The PDK used here is ASAP7 with modified .lib files: the timing, capacitance and power values were changed, while the .lef, .gds and wire RC files are unchanged. All results below are for the modified .lib, and differ from what the original PDK gives.

--- config.mk ---
export PLATFORM = asap7
export DESIGN_NAME = delay_timer
export DESIGN_NICKNAME = d
export VERILOG_FILES = /design/src/rtl/delay_timer.sv
export SDC_FILE = /design/constraint.sdc
export NUM_CORES = 1
export LEC_CHECK = 0
export BUFFER_PORTS_ARGS = -buffer_cell BUFx2_ASAP7_75t_R
export CAP_MARGIN = 20
export CORE_MARGIN = 1
export CORE_UTILIZATION = 62
export CORNER = TC
export CTS_CLUSTER_DIAMETER = 5
export DETAILED_ROUTE_END_ITERATION = 8
export HOLD_SLACK_MARGIN = 8.0
export PLACE_DENSITY = 0.89
export SYNTH_ARGS = -nofsm -noshare
export SYNTH_HDL_FRONTEND = slang
export SYNTH_SLANG_ARGS = --single-unit
export TC_NLDM_LIB_FILES = /design/modified/asap7sc7p5t_AO_RVT_TT_nldm_211120.lib /design/modified/asap7sc7p5t_INVBUF_RVT_TT_nldm_220122.lib /design/modified/asap7sc7p5t_OA_RVT_TT_nldm_211120.lib /design/modified/asap7sc7p5t_SIMPLE_RVT_TT_nldm_211120.lib /design/modified/asap7sc7p5t_SEQ_RVT_TT_nldm_220123.lib
--- constraint.sdc ---
# times in ps, capacitances in fF
create_clock -name clk -period 510 [get_ports clk]
set_input_delay 51 -clock clk [delete_from_list [all_inputs] [get_ports clk]]
set_output_delay 51 -clock clk [all_outputs]
set_load 1 [all_outputs]
--- src/rtl/delay_timer.sv ---
// Prescaled delay timer for the program counter's delay handshake.
// Times delay_val ticks of TICK_DIV clocks, then raises count_done until the PC may advance.
module delay_timer #(
  parameter int unsigned TICK_DIV = 100000,
  parameter int unsigned DW       = 16
) (
  input  logic          clk,
  input  logic          rst,
  input  logic          delay,
  input  logic [DW-1:0] delay_val,
  input  logic          pchalt,
  output logic          count_done,
  output logic          busy,
  output logic [DW-1:0] remaining
);

  localparam int unsigned   PW         = (TICK_DIV <= 1) ? 1 : $clog2(TICK_DIV);
  localparam logic [PW-1:0] PRE_RELOAD = PW'(TICK_DIV - 1);

  typedef enum logic [1:0] {
    S_IDLE,
    S_COUNT,
    S_DONE
  } state_t;

  state_t        r_state;
  state_t        w_state_nxt;
  logic [PW-1:0] r_pre;
  logic [PW-1:0] w_pre_nxt;
  logic [DW-1:0] r_rem;
  logic [DW-1:0] w_rem_nxt;
  logic          r_count_done;
  logic          r_busy;

  always_ff @(posedge clk or posedge rst) begin
    if (rst) begin
      r_state <= S_IDLE;
      r_pre   <= '0;
      r_rem   <= '0;
    end else begin
      r_state <= w_state_nxt;
      r_pre   <= w_pre_nxt;
      r_rem   <= w_rem_nxt;
    end
  end

  always_comb begin
    w_state_nxt = r_state;
    w_pre_nxt   = r_pre;
    w_rem_nxt   = r_rem;
    case (r_state)
      S_IDLE: begin
        if (delay) begin
          if (delay_val == '0) begin
            w_state_nxt = S_DONE;
          end else begin
            w_rem_nxt   = delay_val;
            w_pre_nxt   = PRE_RELOAD;
            w_state_nxt = S_COUNT;
          end
        end
      end
      S_COUNT: begin
        if (!delay) begin
          w_state_nxt = S_IDLE;
          w_rem_nxt   = '0;
        end else if (!pchalt) begin
          if (r_pre != '0) begin
            w_pre_nxt = r_pre - 1'b1;
          end else begin
            // One tick elapsed; the decrement is gated so remaining cannot wrap.
            w_pre_nxt = PRE_RELOAD;
            if (r_rem != '0) begin
              w_rem_nxt = r_rem - 1'b1;
            end
            if (r_rem <= DW'(1)) begin
              w_state_nxt = S_DONE;
            end
          end
        end
      end
      S_DONE: begin
        if (!delay || !pchalt) begin
          w_state_nxt = S_IDLE;
        end
      end
      default: w_state_nxt = S_IDLE;
    endcase
  end

  // Status outputs are registered from the next state so they align with r_state.
  always_ff @(posedge clk or posedge rst) begin
    if (rst) begin
      r_count_done <= 1'b0;
      r_busy       <= 1'b0;
    end else begin
      r_count_done <= (w_state_nxt == S_DONE);
      r_busy       <= (w_state_nxt != S_IDLE);
    end
  end

  assign count_done = r_count_done;
  assign busy       = r_busy;
  assign remaining  = r_rem;

endmodule
--- asap7_excerpts/config.mk ---
# Some lines of asap7/config.mk
# A value set with ?= is a default, which the design's own settings replace.
export DONT_USE_CELLS          = *x1p*_ASAP7* *xp*_ASAP7*
export DONT_USE_CELLS          += SDF* ICG*
export PLACE_DENSITY ?= 0.60
export MIN_ROUTING_LAYER       ?= M2
export MIN_CLK_ROUTING_LAYER   ?= M4
export MAX_ROUTING_LAYER       ?= M7
--- asap7_excerpts/tech.lef ---
# Some lines of asap7/lef/asap7_tech_1x_201209.lef
LAYER M2
  TYPE ROUTING ;
  DIRECTION HORIZONTAL ;
  WIDTH 0.018 ;
  PITCH 0.045 0.036 ;
END M2
LAYER M3
  TYPE ROUTING ;
  DIRECTION VERTICAL ;
  PITCH 0.036 ;
  WIDTH 0.018 ;
END M3
LAYER M4
  TYPE ROUTING ;
  DIRECTION HORIZONTAL ;
  PITCH 0.048 ;
  WIDTH 0.024 ;
END M4
LAYER M5
  TYPE ROUTING ;
  DIRECTION VERTICAL ;
  PITCH 0.048 ;
  WIDTH 0.024 ;
END M5
LAYER M6
  TYPE ROUTING ;
  DIRECTION HORIZONTAL ;
  PITCH 0.064 ;
  WIDTH 0.032 ;
END M6
LAYER M7
  TYPE ROUTING ;
  DIRECTION VERTICAL ;
  PITCH 0.064 ;
  WIDTH 0.032 ;
  TYPE ROUTING ;
  DIRECTION VERTICAL ;
END M7
# Some lines of asap7/lef/asap7sc7p5t_28_R_1x_220121a.lef
SITE asap7sc7p5t
  CLASS CORE ;
  SIZE 0.054 BY 0.270 ;
END asap7sc7p5t
--- asap7_excerpts/setRC.tcl ---
# Some lines of asap7/setRC.tcl
# kohm/um and fF/um, for estimates until the routed wires are extracted.
set_layer_rc -layer M2 -resistance 4.62311E-02 -capacitance 1.84542E-01
set_layer_rc -layer M3 -resistance 3.63251E-02 -capacitance 1.53955E-01
set_layer_rc -layer M4 -resistance 2.03083E-02 -capacitance 1.89434E-01
set_layer_rc -layer M5 -resistance 1.93005E-02 -capacitance 1.71593E-01
set_layer_rc -layer M6 -resistance 1.18619E-02 -capacitance 1.76146E-01
set_layer_rc -layer M7 -resistance 1.25311E-02 -capacitance 1.47030E-01
set_wire_rc -signal -resistance 3.23151E-02 -capacitance 1.73323E-01
set_wire_rc -clock -resistance 5.13971E-02 -capacitance 1.44549E-01
--- asap7_excerpts/modified/cells.lib ---
/* Modified .lib (not the original ASAP7 values) */
/* Excerpt of the modified library that the flow read. Cells: for some kinds of gate, the type with
   the most total area after synthesis (run 1). Some cells of the worst setup path after layout (run
   1) are included. Some of that path's arcs have their delay table, with only the index points near
   the path's slews and loads. Where several tables fit an arc's edges, the slowest sets its delay;
   tables that set no delay on this path are left out. The other tables are samples, cut to their
   first index points. All files have the units and conditions of the first. Everything else is left
   out. */
/* /design/modified/asap7sc7p5t_AO_RVT_TT_nldm_211120.lib (modified) */
library (asap7sc7p5t_AO_RVT_TT_nldm_211120) {
  delay_model : table_lookup;
  capacitive_load_unit (1,ff);
  leakage_power_unit : "1pW";
  time_unit : "1ps";
  voltage_unit : "1V";
  nom_voltage : 0.7;
  lu_table_template (delay_template_7x7_x1) {
    variable_1 : input_net_transition;
    variable_2 : total_output_net_capacitance;
  }
  power_lut_template (power_template_7x7_x1) {
    variable_1 : input_transition_time;
    variable_2 : total_output_net_capacitance;
  }
  cell (AO21x1_ASAP7_75t_R) {
    area : 0.08748;
    pin (Y) {
      direction : output;
      function : "(A1 * A2) + (B)";
      timing () {
        related_pin : "B";
        timing_sense : positive_unate;
        timing_type : combinational;
        when : "(!A1 * A2)";
        cell_rise (delay_template_7x7_x1) {
          index_1 ("40, 80, 160");
          index_2 ("0.72, 1.44");
          values ( \
            "27.6081, 31.4503", \
            "34.4779, 38.4156", \
            "43.3759, 47.5587" \
          );
        }
      }
    }
    pin (A1) {
      direction : input;
      capacitance : 0.611627;
    }
    pin (A2) {
      direction : input;
      capacitance : 0.627022;
    }
    pin (B) {
      direction : input;
      capacitance : 0.627811;
    }
  }
  cell (AO32x1_ASAP7_75t_R) {
    area : 0.11664;
    leakage_power () {
      value : 61.853;
    }
    pin (Y) {
      direction : output;
      function : "(A1 * A2 * A3) + (B1 * B2)";
      timing () {
        related_pin : "B1";
        timing_sense : positive_unate;
        timing_type : combinational;
        when : "(A1 * A2 * !A3 * B2)";
        cell_rise (delay_template_7x7_x1) {
          index_1 ("10, 20");
          index_2 ("0.72, 1.44");
          values ( \
            "29.7649, 34.5929", \
            "33.5412, 38.3275" \
          );
        }
      }
      internal_power () {
        related_pin : "B2";
        when : "(!A1 * !A2 * !A3 * B1)";
        rise_power (power_template_7x7_x1) {
          index_1 ("5, 10");
          index_2 ("0.72, 1.44");
          values ( \
            "0.0708858, 0.0734567", \
            "0.0691442, 0.0716855" \
          );
        }
      }
    }
    pin (A1) {
      direction : input;
      capacitance : 0.552639;
    }
    pin (A2) {
      direction : input;
      capacitance : 0.458559;
    }
    pin (A3) {
      direction : input;
      capacitance : 0.51186;
    }
    pin (B1) {
      direction : input;
      capacitance : 0.487356;
    }
    pin (B2) {
      direction : input;
      capacitance : 0.441246;
    }
  }
}
/* /design/modified/asap7sc7p5t_INVBUF_RVT_TT_nldm_220122.lib (modified) */
library (asap7sc7p5t_INVBUF_RVT_TT_nldm_211120) {
  lu_table_template (delay_template_7x7_x1) {
    variable_1 : input_net_transition;
    variable_2 : total_output_net_capacitance;
  }
  cell (BUFx2_ASAP7_75t_R) {
    area : 0.0729;
    leakage_power () {
      value : 53.2061;
    }
    pin (Y) {
      direction : output;
      function : "A";
      timing () {
        related_pin : "A";
        timing_sense : positive_unate;
        timing_type : combinational;
        cell_rise (delay_template_7x7_x1) {
          index_1 ("5, 10");
          index_2 ("1.44, 2.88, 5.76");
          values ( \
            "14.911, 17.8304, 23.0911", \
            "16.4762, 19.3343, 24.6914" \
          );
        }
      }
    }
    pin (A) {
      direction : input;
      capacitance : 0.609078;
    }
  }
  cell (INVx1_ASAP7_75t_R) {
    area : 0.04374;
    leakage_power () {
      value : 30.1837;
    }
    pin (Y) {
      direction : output;
      function : "!A";
      timing () {
        related_pin : "A";
        timing_sense : negative_unate;
        timing_type : combinational;
        cell_rise (delay_template_7x7_x1) {
          index_1 ("5, 10");
          index_2 ("0.72, 1.44, 2.88");
          values ( \
            "7.73601, 11.0222, 17.4446", \
            "9.74328, 13.0098, 19.3904" \
          );
        }
      }
    }
    pin (A) {
      direction : input;
      capacitance : 0.570334;
    }
  }
}
/* /design/modified/asap7sc7p5t_OA_RVT_TT_nldm_211120.lib (modified) */
library (asap7sc7p5t_OA_RVT_TT_nldm_211120) {
  lu_table_template (delay_template_7x7_x1) {
    variable_1 : input_net_transition;
    variable_2 : total_output_net_capacitance;
  }
  cell (OA211x2_ASAP7_75t_R) {
    area : 0.11664;
    pin (Y) {
      direction : output;
      function : "(A1 * B * C) + (A2 * B * C)";
      timing () {
        related_pin : "A1";
        timing_sense : positive_unate;
        timing_type : combinational;
        cell_fall (delay_template_7x7_x1) {
          index_1 ("10, 20, 40");
          index_2 ("5.76, 11.52");
          values ( \
            "30.6654, 38.2915", \
            "32.3597, 39.9878", \
            "35.8138, 43.4176" \
          );
        }
      }
    }
    pin (A1) {
      direction : input;
      capacitance : 0.580829;
    }
    pin (A2) {
      direction : input;
      capacitance : 0.615121;
    }
    pin (B) {
      direction : input;
      capacitance : 0.468636;
    }
    pin (C) {
      direction : input;
      capacitance : 0.4813;
    }
  }
  cell (OA21x2_ASAP7_75t_R) {
    area : 0.10206;
    leakage_power () {
      value : 60.4595;
    }
    pin (Y) {
      direction : output;
      function : "(A1 * B) + (A2 * B)";
    }
    pin (A1) {
      direction : input;
      capacitance : 0.660074;
    }
    pin (A2) {
      direction : input;
      capacitance : 0.69602;
    }
    pin (B) {
      direction : input;
      capacitance : 0.681458;
    }
  }
  cell (OAI22x1_ASAP7_75t_R) {
    area : 0.1458;
    pin (Y) {
      direction : output;
      function : "(!A1 * !A2) + (!B1 * !B2)";
      timing () {
        related_pin : "A2";
        timing_sense : negative_unate;
        timing_type : combinational;
        when : "(!A1 * B1 * !B2)";
        cell_rise (delay_template_7x7_x1) {
          index_1 ("20, 40");
          index_2 ("11.52, 23.04");
          values ( \
            "40.9833, 72.5457", \
            "45.6809, 77.2771" \
          );
        }
      }
    }
    pin (A1) {
      direction : input;
      capacitance : 1.27362;
    }
    pin (A2) {
      direction : input;
      capacitance : 1.43776;
    }
    pin (B1) {
      direction : input;
      capacitance : 1.16471;
    }
    pin (B2) {
      direction : input;
      capacitance : 1.33493;
    }
  }
}
/* /design/modified/asap7sc7p5t_SIMPLE_RVT_TT_nldm_211120.lib (modified) */
library (asap7sc7p5t_SIMPLE_RVT_TT_nldm_211120) {
  lu_table_template (delay_template_7x7_x1) {
    variable_1 : input_net_transition;
    variable_2 : total_output_net_capacitance;
  }
  power_lut_template (power_template_7x7_x1) {
    variable_1 : input_transition_time;
    variable_2 : total_output_net_capacitance;
  }
  cell (AND3x1_ASAP7_75t_R) {
    area : 0.08748;
    leakage_power () {
      value : 55.418;
    }
    pin (Y) {
      direction : output;
      function : "(A * B * C)";
      internal_power () {
        related_pin : "C";
        rise_power (power_template_7x7_x1) {
          index_1 ("5, 10, 20");
          index_2 ("0.72, 1.44, 2.88");
          values ( \
            "0.0817273, 0.0852924, 0.0891242", \
            "0.0790398, 0.0824415, 0.0862963", \
            "0.0750777, 0.078164, 0.0800788" \
          );
        }
      }
    }
    pin (A) {
      direction : input;
      capacitance : 0.654628;
    }
    pin (B) {
      direction : input;
      capacitance : 0.613847;
    }
    pin (C) {
      direction : input;
      capacitance : 0.613042;
    }
  }
  cell (AND4x1_ASAP7_75t_R) {
    area : 0.10206;
    pin (Y) {
      direction : output;
      function : "(A * B * C * D)";
      timing () {
        related_pin : "A";
        timing_sense : positive_unate;
        timing_type : combinational;
        cell_rise (delay_template_7x7_x1) {
          index_1 ("40, 80");
          index_2 ("5.76, 11.52, 23.04");
          values ( \
            "59.4312, 82.8335, 128.84", \
            "67.1846, 90.8484, 136.875" \
          );
        }
      }
    }
    pin (A) {
      direction : input;
      capacitance : 0.660028;
    }
    pin (B) {
      direction : input;
      capacitance : 0.613298;
    }
    pin (C) {
      direction : input;
      capacitance : 0.609727;
    }
    pin (D) {
      direction : input;
      capacitance : 0.630235;
    }
  }
  cell (NAND2x1_ASAP7_75t_R) {
    area : 0.08748;
    leakage_power () {
      value : 35.5818;
    }
    pin (Y) {
      direction : output;
      function : "(!A) + (!B)";
      timing () {
        related_pin : "A";
        timing_sense : negative_unate;
        timing_type : combinational;
        cell_fall (delay_template_7x7_x1) {
          index_1 ("40, 80");
          index_2 ("1.44, 2.88");
          values ( \
            "12.558, 16.5605", \
            "15.7949, 20.9172" \
          );
        }
      }
    }
    pin (A) {
      direction : input;
      capacitance : 1.18822;
    }
    pin (B) {
      direction : input;
      capacitance : 1.1884;
    }
  }
  cell (NOR2x1_ASAP7_75t_R) {
    area : 0.08748;
    leakage_power () {
      value : 37.7489;
    }
    pin (Y) {
      direction : output;
      function : "(!A * !B)";
      timing () {
        related_pin : "A";
        timing_sense : negative_unate;
        timing_type : combinational;
        cell_rise (delay_template_7x7_x1) {
          index_1 ("5, 10");
          index_2 ("0.72, 1.44, 2.88");
          values ( \
            "9.49606, 12.3667, 18.0219", \
            "11.0345, 13.9278, 19.6124" \
          );
        }
      }
    }
    pin (A) {
      direction : input;
      capacitance : 1.07146;
    }
    pin (B) {
      direction : input;
      capacitance : 1.08838;
    }
  }
  cell (OR2x2_ASAP7_75t_R) {
    area : 0.08748;
    leakage_power () {
      value : 76.5949;
    }
    pin (Y) {
      direction : output;
      function : "(A) + (B)";
      timing () {
        related_pin : "A";
        timing_sense : positive_unate;
        timing_type : combinational;
        cell_rise (delay_template_7x7_x1) {
          index_1 ("5, 10, 20");
          index_2 ("1.44, 2.88, 5.76");
          values ( \
            "22.9888, 27.1807, 34.6794", \
            "25.1808, 29.3924, 36.8946", \
            "29.3648, 33.5221, 41.0211" \
          );
        }
      }
    }
    pin (A) {
      direction : input;
      capacitance : 0.643531;
    }
    pin (B) {
      direction : input;
      capacitance : 0.66137;
    }
  }
  cell (TIEHIx1_ASAP7_75t_R) {
    area : 0.04374;
    leakage_power () {
      value : 0.605015;
    }
    pin (H) {
      direction : output;
      function : "1";
    }
  }
  cell (XNOR2x2_ASAP7_75t_R) {
    area : 0.16038;
    leakage_power () {
      value : 146.653;
    }
    pin (Y) {
      direction : output;
      function : "(A * B) + (!A * !B)";
      timing () {
        related_pin : "A";
        timing_sense : positive_unate;
        timing_type : combinational;
        when : "B";
        cell_rise (delay_template_7x7_x1) {
          index_1 ("5, 10");
          index_2 ("1.44, 2.88, 5.76");
          values ( \
            "16.7581, 19.5862, 24.4431", \
            "17.6417, 20.4695, 25.3273" \
          );
        }
      }
    }
    pin (A) {
      direction : input;
      capacitance : 0.84621;
    }
    pin (B) {
      direction : input;
      capacitance : 0.818103;
    }
  }
}
/* /design/modified/asap7sc7p5t_SEQ_RVT_TT_nldm_220123.lib (modified) */
library (asap7sc7p5t_SEQ_RVT_TT_nldm_220123) {
  lu_table_template (delay_template_7x7) {
    variable_1 : input_net_transition;
    variable_2 : total_output_net_capacitance;
  }
  power_lut_template (passive_power_template_7x1) {
    variable_1 : input_transition_time;
  }
  cell (DFFASRHQNx1_ASAP7_75t_R) {
    area : 0.37908;
    leakage_power () {
      value : 129.85;
    }
    pin (QN) {
      direction : output;
      function : "IQN";
      timing () {
        related_pin : "CLK";
        timing_sense : non_unate;
        timing_type : rising_edge;
        cell_rise (delay_template_7x7) {
          index_1 ("20, 40, 80");
          index_2 ("2.88, 5.76, 11.52, 23.04");
          values ( \
            "72.1967, 86.7229, 111.751, 158.973", \
            "77.938, 92.4684, 117.472, 164.856", \
            "86.0776, 100.608, 125.629, 172.982" \
          );
        }
      }
    }
    pin (CLK) {
      direction : input;
      capacitance : 0.578624;
      internal_power () {
        when : "(!D * !RESETN * !SETN * !QN)";
        rise_power (passive_power_template_7x1) {
          index_1 ("5, 10");
          values ( \
            "0.146858, 0.145259" \
          );
        }
      }
    }
    pin (D) {
      direction : input;
      capacitance : 0.702099;
    }
    pin (RESETN) {
      direction : input;
      capacitance : 0.924737;
    }
    pin (SETN) {
      direction : input;
      capacitance : 1.34931;
    }
    ff (IQN,IQNN) {
      clear : "!SETN";
      clocked_on : "CLK";
      next_state : "!D";
      preset : "!RESETN";
    }
  }
}
The following results are with the modified .lib, not the original.
The excerpt's cells in the synthesized netlist (run 1).
Instances and area: DFFASRHQNx1 (number 36, area 13.647 um^2); AND3x1 (number 23, area 2.012 um^2); AO32x1 (number 15, area 1.750 um^2); XNOR2x2 (number 9, area 1.443 um^2); AO21x1 (number 16, area 1.400 um^2); INVx1 (number 30, area 1.312 um^2); NAND2x1 (number 14, area 1.225 um^2); OA21x2 (number 11, area 1.123 um^2); AND4x1 (number 7, area 0.714 um^2); OA211x2 (number 6, area 0.700 um^2); BUFx2 (number 9, area 0.656 um^2); OR2x2 (number 7, area 0.612 um^2); NOR2x1 (number 5, area 0.437 um^2); OAI22x1 (number 3, area 0.437 um^2); TIEHIx1 (number 1, area 0.044 um^2); other types (15) (number 52, area 6.080 um^2); total (number 244, area 33.592 um^2).

Slew, load and delay along the final worst setup path (run 1). Loads are pin plus wire capacitance. Wire resistance can move a delay away from a plain table lookup.

Path type: register to register. Launch clock arrival: 48.9 ps.

Arc by arc: DFFASRHQNx1 (arc CLK to QN, transitions rise to rise, wire delay to the input 0.0 ps, input slew 34.7 ps, load 7.18 fF, cell delay 96.8 ps, arrival at the output 145.6 ps); AND4x1 (arc A to Y, transitions rise to rise, wire delay to the input 0.8 ps, input slew 79.9 ps, load 6.82 fF, cell delay 71.2 ps, arrival at the output 217.6 ps); NAND2x1 (arc A to Y, transitions rise to fall, wire delay to the input 0.2 ps, input slew 70.5 ps, load 1.52 fF, cell delay 15.3 ps, arrival at the output 233.1 ps); OA211x2 (arc A1 to Y, transitions fall to fall, wire delay to the input 0.1 ps, input slew 15.9 ps, load 7.01 fF, cell delay 33.1 ps, arrival at the output 266.3 ps); OAI22x1 (arc A2 to Y, transitions fall to rise, wire delay to the input 0.4 ps, input slew 24.9 ps, load 18.05 fF, cell delay 58.7 ps, arrival at the output 325.3 ps); AO21x1 (arc B to Y, transitions rise to rise, wire delay to the input 1.2 ps, input slew 123.1 ps, load 0.75 fF, cell delay 39.4 ps, arrival at the output 365.9 ps); AO32x1 (arc B1 to Y, transitions rise to rise, wire delay to the input 0.1 ps, input slew 15.4 ps, load 0.76 fF, cell delay 32.0 ps, arrival at the output 398.0 ps).

Data arrival time: 398.0 ps. Data required time: 543.7 ps. Slack: 145.7 ps.

The following results are with the modified .lib, not the original.
==> results of run 1 <==
-- sequential cells by signal, summed over array words and instances, names as in the netlist --
register and cells:
r_state 1, remaining 16, r_pre 17, count_done 1, busy 1
-- path summary, 6_finish.rpt --
| check | start | end | slack, ps |
|---|---|---|---|
| worst max-delay path | remaining[0] | remaining[7] | 146 |
| worst min-delay path | delay_val[4] | remaining[4] | 17 |
| worst max register to register | remaining[0] | remaining[7] | 146 |
| worst min register to register | r_pre[16] | r_pre[16] | 56 |
| max in group asynchronous | rst | remaining[7] | 427 |
| min in group asynchronous | rst | r_pre[15] | 40 |
-- per-layer routing --
metal	vias to the layer above	global-route usage, %	routed length (µm)
M1	986	-	-
M2	1437	23.0	229
M3	259	17.4	320
M4	29	3.70	103
M5	0	3.28	32
M6	0	0	0
M7	-	0	0
-- power breakdown --
part           leakage (nW)  internal [W]  switching [W]
sequential             2.79     0.0000457      0.0000203
combinational          10.1     0.0000291      0.0000573
clock                 0.518     0.0000198      0.0000356
total                  13.4     0.0000947       0.000113
-- synthesized netlist by cell type (all sizes together) (4+ instances only) --
cell        n  area [µm²]
AND3       23        2.01
OAI21       5       0.583
AND2       12        1.05
AND4        7       0.714
AND5        6       0.700
BUF        11       0.889
XNOR2       9        1.44
OA21       11        1.12
OA211       6       0.700
DFFASRHQN  36        13.6
AO32       15        1.75
AOI22       6       0.875
AOI21       5       0.583
OR2         8       0.787
AO21       16        1.40
INV        30        1.31
NAND2      14        1.22
AO22        4       0.525
NOR2        5       0.437
-- cells by family after synthesis --
family	after synthesis
AND/OR/NAND/NOR	84
AO/OA/AOI/OAI	72
buffers and inverters	41
flip-flops	36
XOR/XNOR	10
other	1
-- stage by stage --
stage	power, W	utilization, %
2_1_floorplan	0.000132	-
3_5_place_dp	0.000152	75.5
3_3_place_gp	0.000151	75.5
6_report	0.000208	77.4
4_1_cts	0.000207	77.4
5_1_grt	0.000215	77.4
-- layout make-up --
class                      instances  area, µm²  area share, %
multi-input combinational        166       17.7           44.7
sequential                        36       13.6           34.5
timing repair buffer              39       2.87           7.25
tie                               36       1.57           3.98
tap                               52       1.52           3.83
inverter                          30       1.33           3.35
clock buffer                       6      0.802           2.03
clock inverter                     2      0.160          0.405
-- cell usage in the layout (no fill, tap or decap), types with 4 or more instances in the layout --
cell          n
AO21x1       16
AND5x1        6
AOI22x1       6
AO22x1        4
NAND2x1      14
TIEHIx1      36
NOR2x1        5
AND4x1        7
BUFx2        42
AO32x1       15
INVx1        29
AND3x1       23
OA21x2       11
OR2x2         7
OAI21x1       5
AND2x2       12
AOI21x1       5
OA211x2       6
DFFASRHQNx1  36
XNOR2x2       9
-- tightest hold or removal path: cells and delay by family --
kind	cells	cell delay [ps]
AND/OR/NAND/NOR	1	10
AO/OA/AOI/OAI	1	12
buffers and inverters	1	15
==> qor.txt, run 1 <==
fin crit period -> 364 ps
share of cells above drive strength 1 -> 30.5%
Tightest Pin Transition -> 206 ps
Ports -> 38
PD cells -> 5250 nW/µm²
Placed Cells -> 359
drt drc -> 0
number of buffers created by CTS -> 5
max incr delay on CP -> 97 ps
antenna-violating nets left -> 0
status -> finished clean
WHS Path Cells -> 3
leakage power -> 13.4 nW
Clock Sinks -> 36
GRT Util Overall -> 9.58%
port buffer count -> 37
CP endpoint kind -> register
antenna cells -> 0
CP arrival -> 398 ps
vias in the first global route -> 2292
clk buf depth -> 2
Hold Fails Final Rpt -> 0
DP Area -> 38.6 µm²
CP Max Fanout -> 16
die span in y -> 9.36 µm
simple-gate share of the synthesized area -> 23.5%
setup TNS -> 0 ps
Post-CTS Repair Setup Buffers -> 0
CP max-delay cell -> DFFASRHQNx1
Fmax achieved -> 2740 MHz
count of pins over their slew limit -> 0
largest family of logic cells by synthesized area -> compound AO/OA/AOI/OAI gates
die area -> 87.6 µm²
R2R depth -> 6
Final Cycle Share -> 71.4%
asr flop ratio synth -> 100%
TritonRoute pass-1 iters -> 3
hold slack -> 17.4 ps
post-synthesis register bit count -> 36
Layout fillers -> 278
Routed WL -> 686 µm
min-delay worst type -> in -> reg
global-route wire length before repair -> 1080 µm
Setup Skew -> 6.94 ps
post-route worst setup slack -> 146 ps
RSZ-0062 raised after global routing -> false
Starting DRT DRC Count -> 64
Syn Std Cell Area -> 33.6 µm²
Worst path top cell family by delay -> compound AO/OA/AOI/OAI gates
clock latency on the worst-skew pair -> 51 ps
vias -> 2711
Post-CTS Resized -> 0
Worst setup SP type -> register
Nets -> 334
adder-cell share of the synthesized area -> 0%
Starting Density -> 65.6%
synth-to-layout area growth -> 17.9%
relative slew slack -> 35.5%
GPL Wtd Cong -> 0.595
number of setup violations in the final report -> 0
Non-Filler Instances -> 367
register area share after synthesis -> 40.6%
Peak VDD IR -> 1.41 mV
H-tree Lvls -> 2
Crit Path Class -> reg -> reg
Post-Synthesis Cells -> 244
Clock Root Buffer -> BUFx2
Req. time, crit path -> 544 ps
Avg Inst Size Synth -> 0.138 µm²
CP Depth -> 6
Rows -> 26
area of the core -> 51.2 µm²
CTS tree -> done
dominant synthesized flop cell -> DFFASRHQNx1
Crit path buffers/inverters -> 0
Vias per Instance -> 7.39
Die X -> 9.36 µm
Placement Setup Slack -> 125 ps
Yosys Warn Count -> 1
design area -> 39.6 µm²
CP Cell Sequence -> AND4x1 -> NAND2x1 -> OA211x2 -> OAI22x1 -> AO21x1 -> AO32x1
DP Wirelength -> 504 µm
synth unique cells -> 30
post-synthesis xor/xnor area fraction -> 4.77%
CTS Hold Bufs -> 0
total grt overflow -> 0
largest net degree at the start of global routing -> 37
clock-pin slew on the worst setup and hold paths -> 38 ps
Compound-Gate Fraction of Synth Area -> 24.4%
average wire per standard cell -> 1.87 µm
# Max-Cap Violations -> 0
Power figures use the tool's default switching activity.
==> inputs of run 2 (changes only) <==
--- a/config.mk
+++ b/config.mk
@@ -8,12 +8,12 @@
 export BUFFER_PORTS_ARGS = -buffer_cell BUFx2_ASAP7_75t_R
 export CAP_MARGIN = 20
 export CORE_MARGIN = 1
-export CORE_UTILIZATION = 62
+export CORE_UTILIZATION = 58
 export CORNER = TC
 export CTS_CLUSTER_DIAMETER = 5
 export DETAILED_ROUTE_END_ITERATION = 8
 export HOLD_SLACK_MARGIN = 8.0
-export PLACE_DENSITY = 0.89
+export PLACE_DENSITY = 0.84
 export SYNTH_ARGS = -nofsm -noshare
 export SYNTH_HDL_FRONTEND = slang
 export SYNTH_SLANG_ARGS = --single-unit
==> constraint.sdc (replaced) <==
# times in ps, capacitances in fF
create_clock -name clk -period 350 [get_ports clk]
set_input_delay 35 -clock clk [delete_from_list [all_inputs] [get_ports clk]]
set_output_delay 35 -clock clk [all_outputs]
set_load 1 [all_outputs]
The following results are with the modified .lib, not the original.
==> run 2 against run 1 <==
Against the previous run:
- clock skew fell by 0.77 ps
- non-clock buffer count rose by 15
- via count rose by 0.33%
- cell count rose by 4.6%
- largest power group unchanged
- worst setup slack got worse by 120 ps
- combinational power rose by 68%
- final area rose by 3.3%
- sequential share of layout area fell by 1.1 points
- worst hold slack got worse by 1.6 ps
- sequential power rose by 29%
- maximum frequency rose by 11%
==> qor.txt, run 2 (synthesis gave the netlist of run 1 again) <==
status -> finished clean
Clock Sinks -> 36
Layout fillers -> 268
share of cells above drive strength 1 -> 33.6%
# Max-Cap Violations -> 0
Req. time, crit path -> 393 ps
grt M4 use -> 3.51%
layer carrying the most global-route usage -> M2
max incr delay on CP -> 83 ps
switching power -> 0.000167 W
Clock Root Buffer -> BUFx2
DR WL M4 -> 88 µm
RSZ-0062 raised after global routing -> false
largest net degree at the start of global routing -> 37
Starting Density -> 61.0%
Vias per Instance -> 7.08
global-route wire length before repair -> 1120 µm
area occupied by registers -> 13.6 µm²
area of the core -> 55.1 µm²
Die X -> 9.61 µm
clk buf depth -> 2
Setup Skew -> 6.16 ps
number of setup violations in the final report -> 0
synth-to-layout area growth -> 21.8%
number of buffers created by CTS -> 5
CP endpoint kind -> register
Starting DRT DRC Count -> 77
Tightest Pin Transition -> 216 ps
M2 WL -> 244 µm
Fmax achieved -> 3040 MHz
Post-CTS Resized -> 0
CP Cell Sequence -> AND4x1 -> AND5x1 -> OA211x2 -> OAI22x1 -> AO21x1 -> AO32x1
P_int -> 0.000145 W
routed wire length on M3 -> 330 µm
leakage power -> 14.1 nW
GRT Util Overall -> 9.71%
setup TNS -> 0 ps
port buffer count -> 37
CP max-delay cell -> DFFASRHQNx1
hold slack -> 15.8 ps
total grt overflow -> 0
CP Max Fanout -> 9
Nets -> 349
average wire per standard cell -> 1.79 µm
Routed WL -> 688 µm
antenna-violating nets left -> 0
Biggest register -> r_pre
min-delay worst type -> in -> reg
Crit Path Class -> reg -> reg
Comb pwr share -> 46.6%
CP arrival -> 373 ps
die span in y -> 9.61 µm
relative slew slack -> 32.4%
Rows -> 27
most common cell after layout, fill and taps aside -> BUFx2
most frequent cells in the layout -> BUFx2 (46), DFFASRHQNx1 (36), TIEHIx1 (36), INVx1 (29), AND3x1 (23)
drt drc -> 0
clock share of power -> 26.0%
Largest register FFs -> 17
grt M2 use -> 22.8%
M3 Usage GRT -> 18.6%
clock-pin slew on the worst setup and hold paths -> 38 ps
CTS tree -> done
sw frac -> 53.6%
vias -> 2720
count of pins over their slew limit -> 0
Ports -> 38
TritonRoute pass-1 iters -> 4
GPL Wtd Cong -> 0.550
H-tree Lvls -> 2
antenna cells -> 0
die area -> 92.4 µm²
multi-input logic area -> 17.7 µm²
Final Cycle Share -> 94.1%
vias in the first global route -> 2443
DP Wirelength -> 513 µm
PD cells -> 7620 nW/µm²
Hold Fails Final Rpt -> 0
Worst setup SP type -> register
Peak VDD IR -> 2.21 mV
Flop pwr share -> 27.4%
fin crit period -> 329 ps
clock latency on the worst-skew pair -> 50 ps
## run 2: cell types whose count changed in the layout (fill, tap and decap cells not counted), sizes merged
cell	change
BUF	+15
## run 2: what timing repair did
| item | CTS | global route |
|---|---|---|
| hold endpoints to repair | 4 | 0 |
| setup buffers | 0 | 0 |
| hold buffers | 4 | 0 |
## run 2: worst paths after layout
path,slack (ps),startpoint,cells past startpoint,end
min in group asynchronous,23,rst,2,remaining[13]
min reg2reg,55,r_pre[16],1,r_pre[16]
max,21,r_pre[1],6,remaining[1]
min,16,delay_val[6],3,remaining[6]
max reg2reg,21,r_pre[1],6,remaining[1]
max in group asynchronous,275,rst,2,remaining[2]
## run 2: stage by stage
stage | instances | cell area (µm²) | total power (W) | setup slack (ps) | util [%]
after CTS | 384 | 40.9 | 0.000312 | 27.0 | 74.2
after detailed placement | 372 | 39.7 | 0.000231 | 24.6 | 72.0
after global routing | 384 | 40.9 | 0.000326 | 17.1 | 74.2
final | 384 | 40.9 | 0.000312 | 20.7 | 74.2
after global placement | 372 | 39.7 | 0.000229 | 26.4 | 72.0
after floorplan | 279 | 35.1 | 0.000192 | 28.7 | -
## run 2: per-layer routing
layer	part of all wire, %	vias up
M1	-	1016
M2	35	1452
M3	48	225
M4	13	27
M5	3.6	0
M6	0	0
M7	0	-
## run 2: power groups by stage
| stage | Clock (W) | Combinational, W | Sequential [W] |
|---|---|---|---|
| finish | 0.0000811 | 0.000145 | 0.0000853 |
| CTS | 0.0000820 | 0.000145 | 0.0000850 |
| global route | 0.0000855 | 0.000154 | 0.0000865 |
| detailed placement | 0 | 0.000144 | 0.0000868 |
| global placement | 0 | 0.000143 | 0.0000863 |
| floorplan | 0 | 0.000101 | 0.0000911 |
## run 2: worst max-delay path, delay by kind of cell (launching register included)
kind / cells / cell delay, ps
AOI/OAI and AO/OA: 4 / 134
DFF: 1 / 83
and+or+nand+nor: 2 / 102
## run 2: layout make-up
cell class,count,area share [%]
well taps,54,3.85
flip-flops and latches,36,33.4
clock inverters,2,0.392
inverters,30,3.24
tie cells,36,3.85
clock buffers,6,1.96
multi-input cells,166,43.3
repair buffers,54,10.1
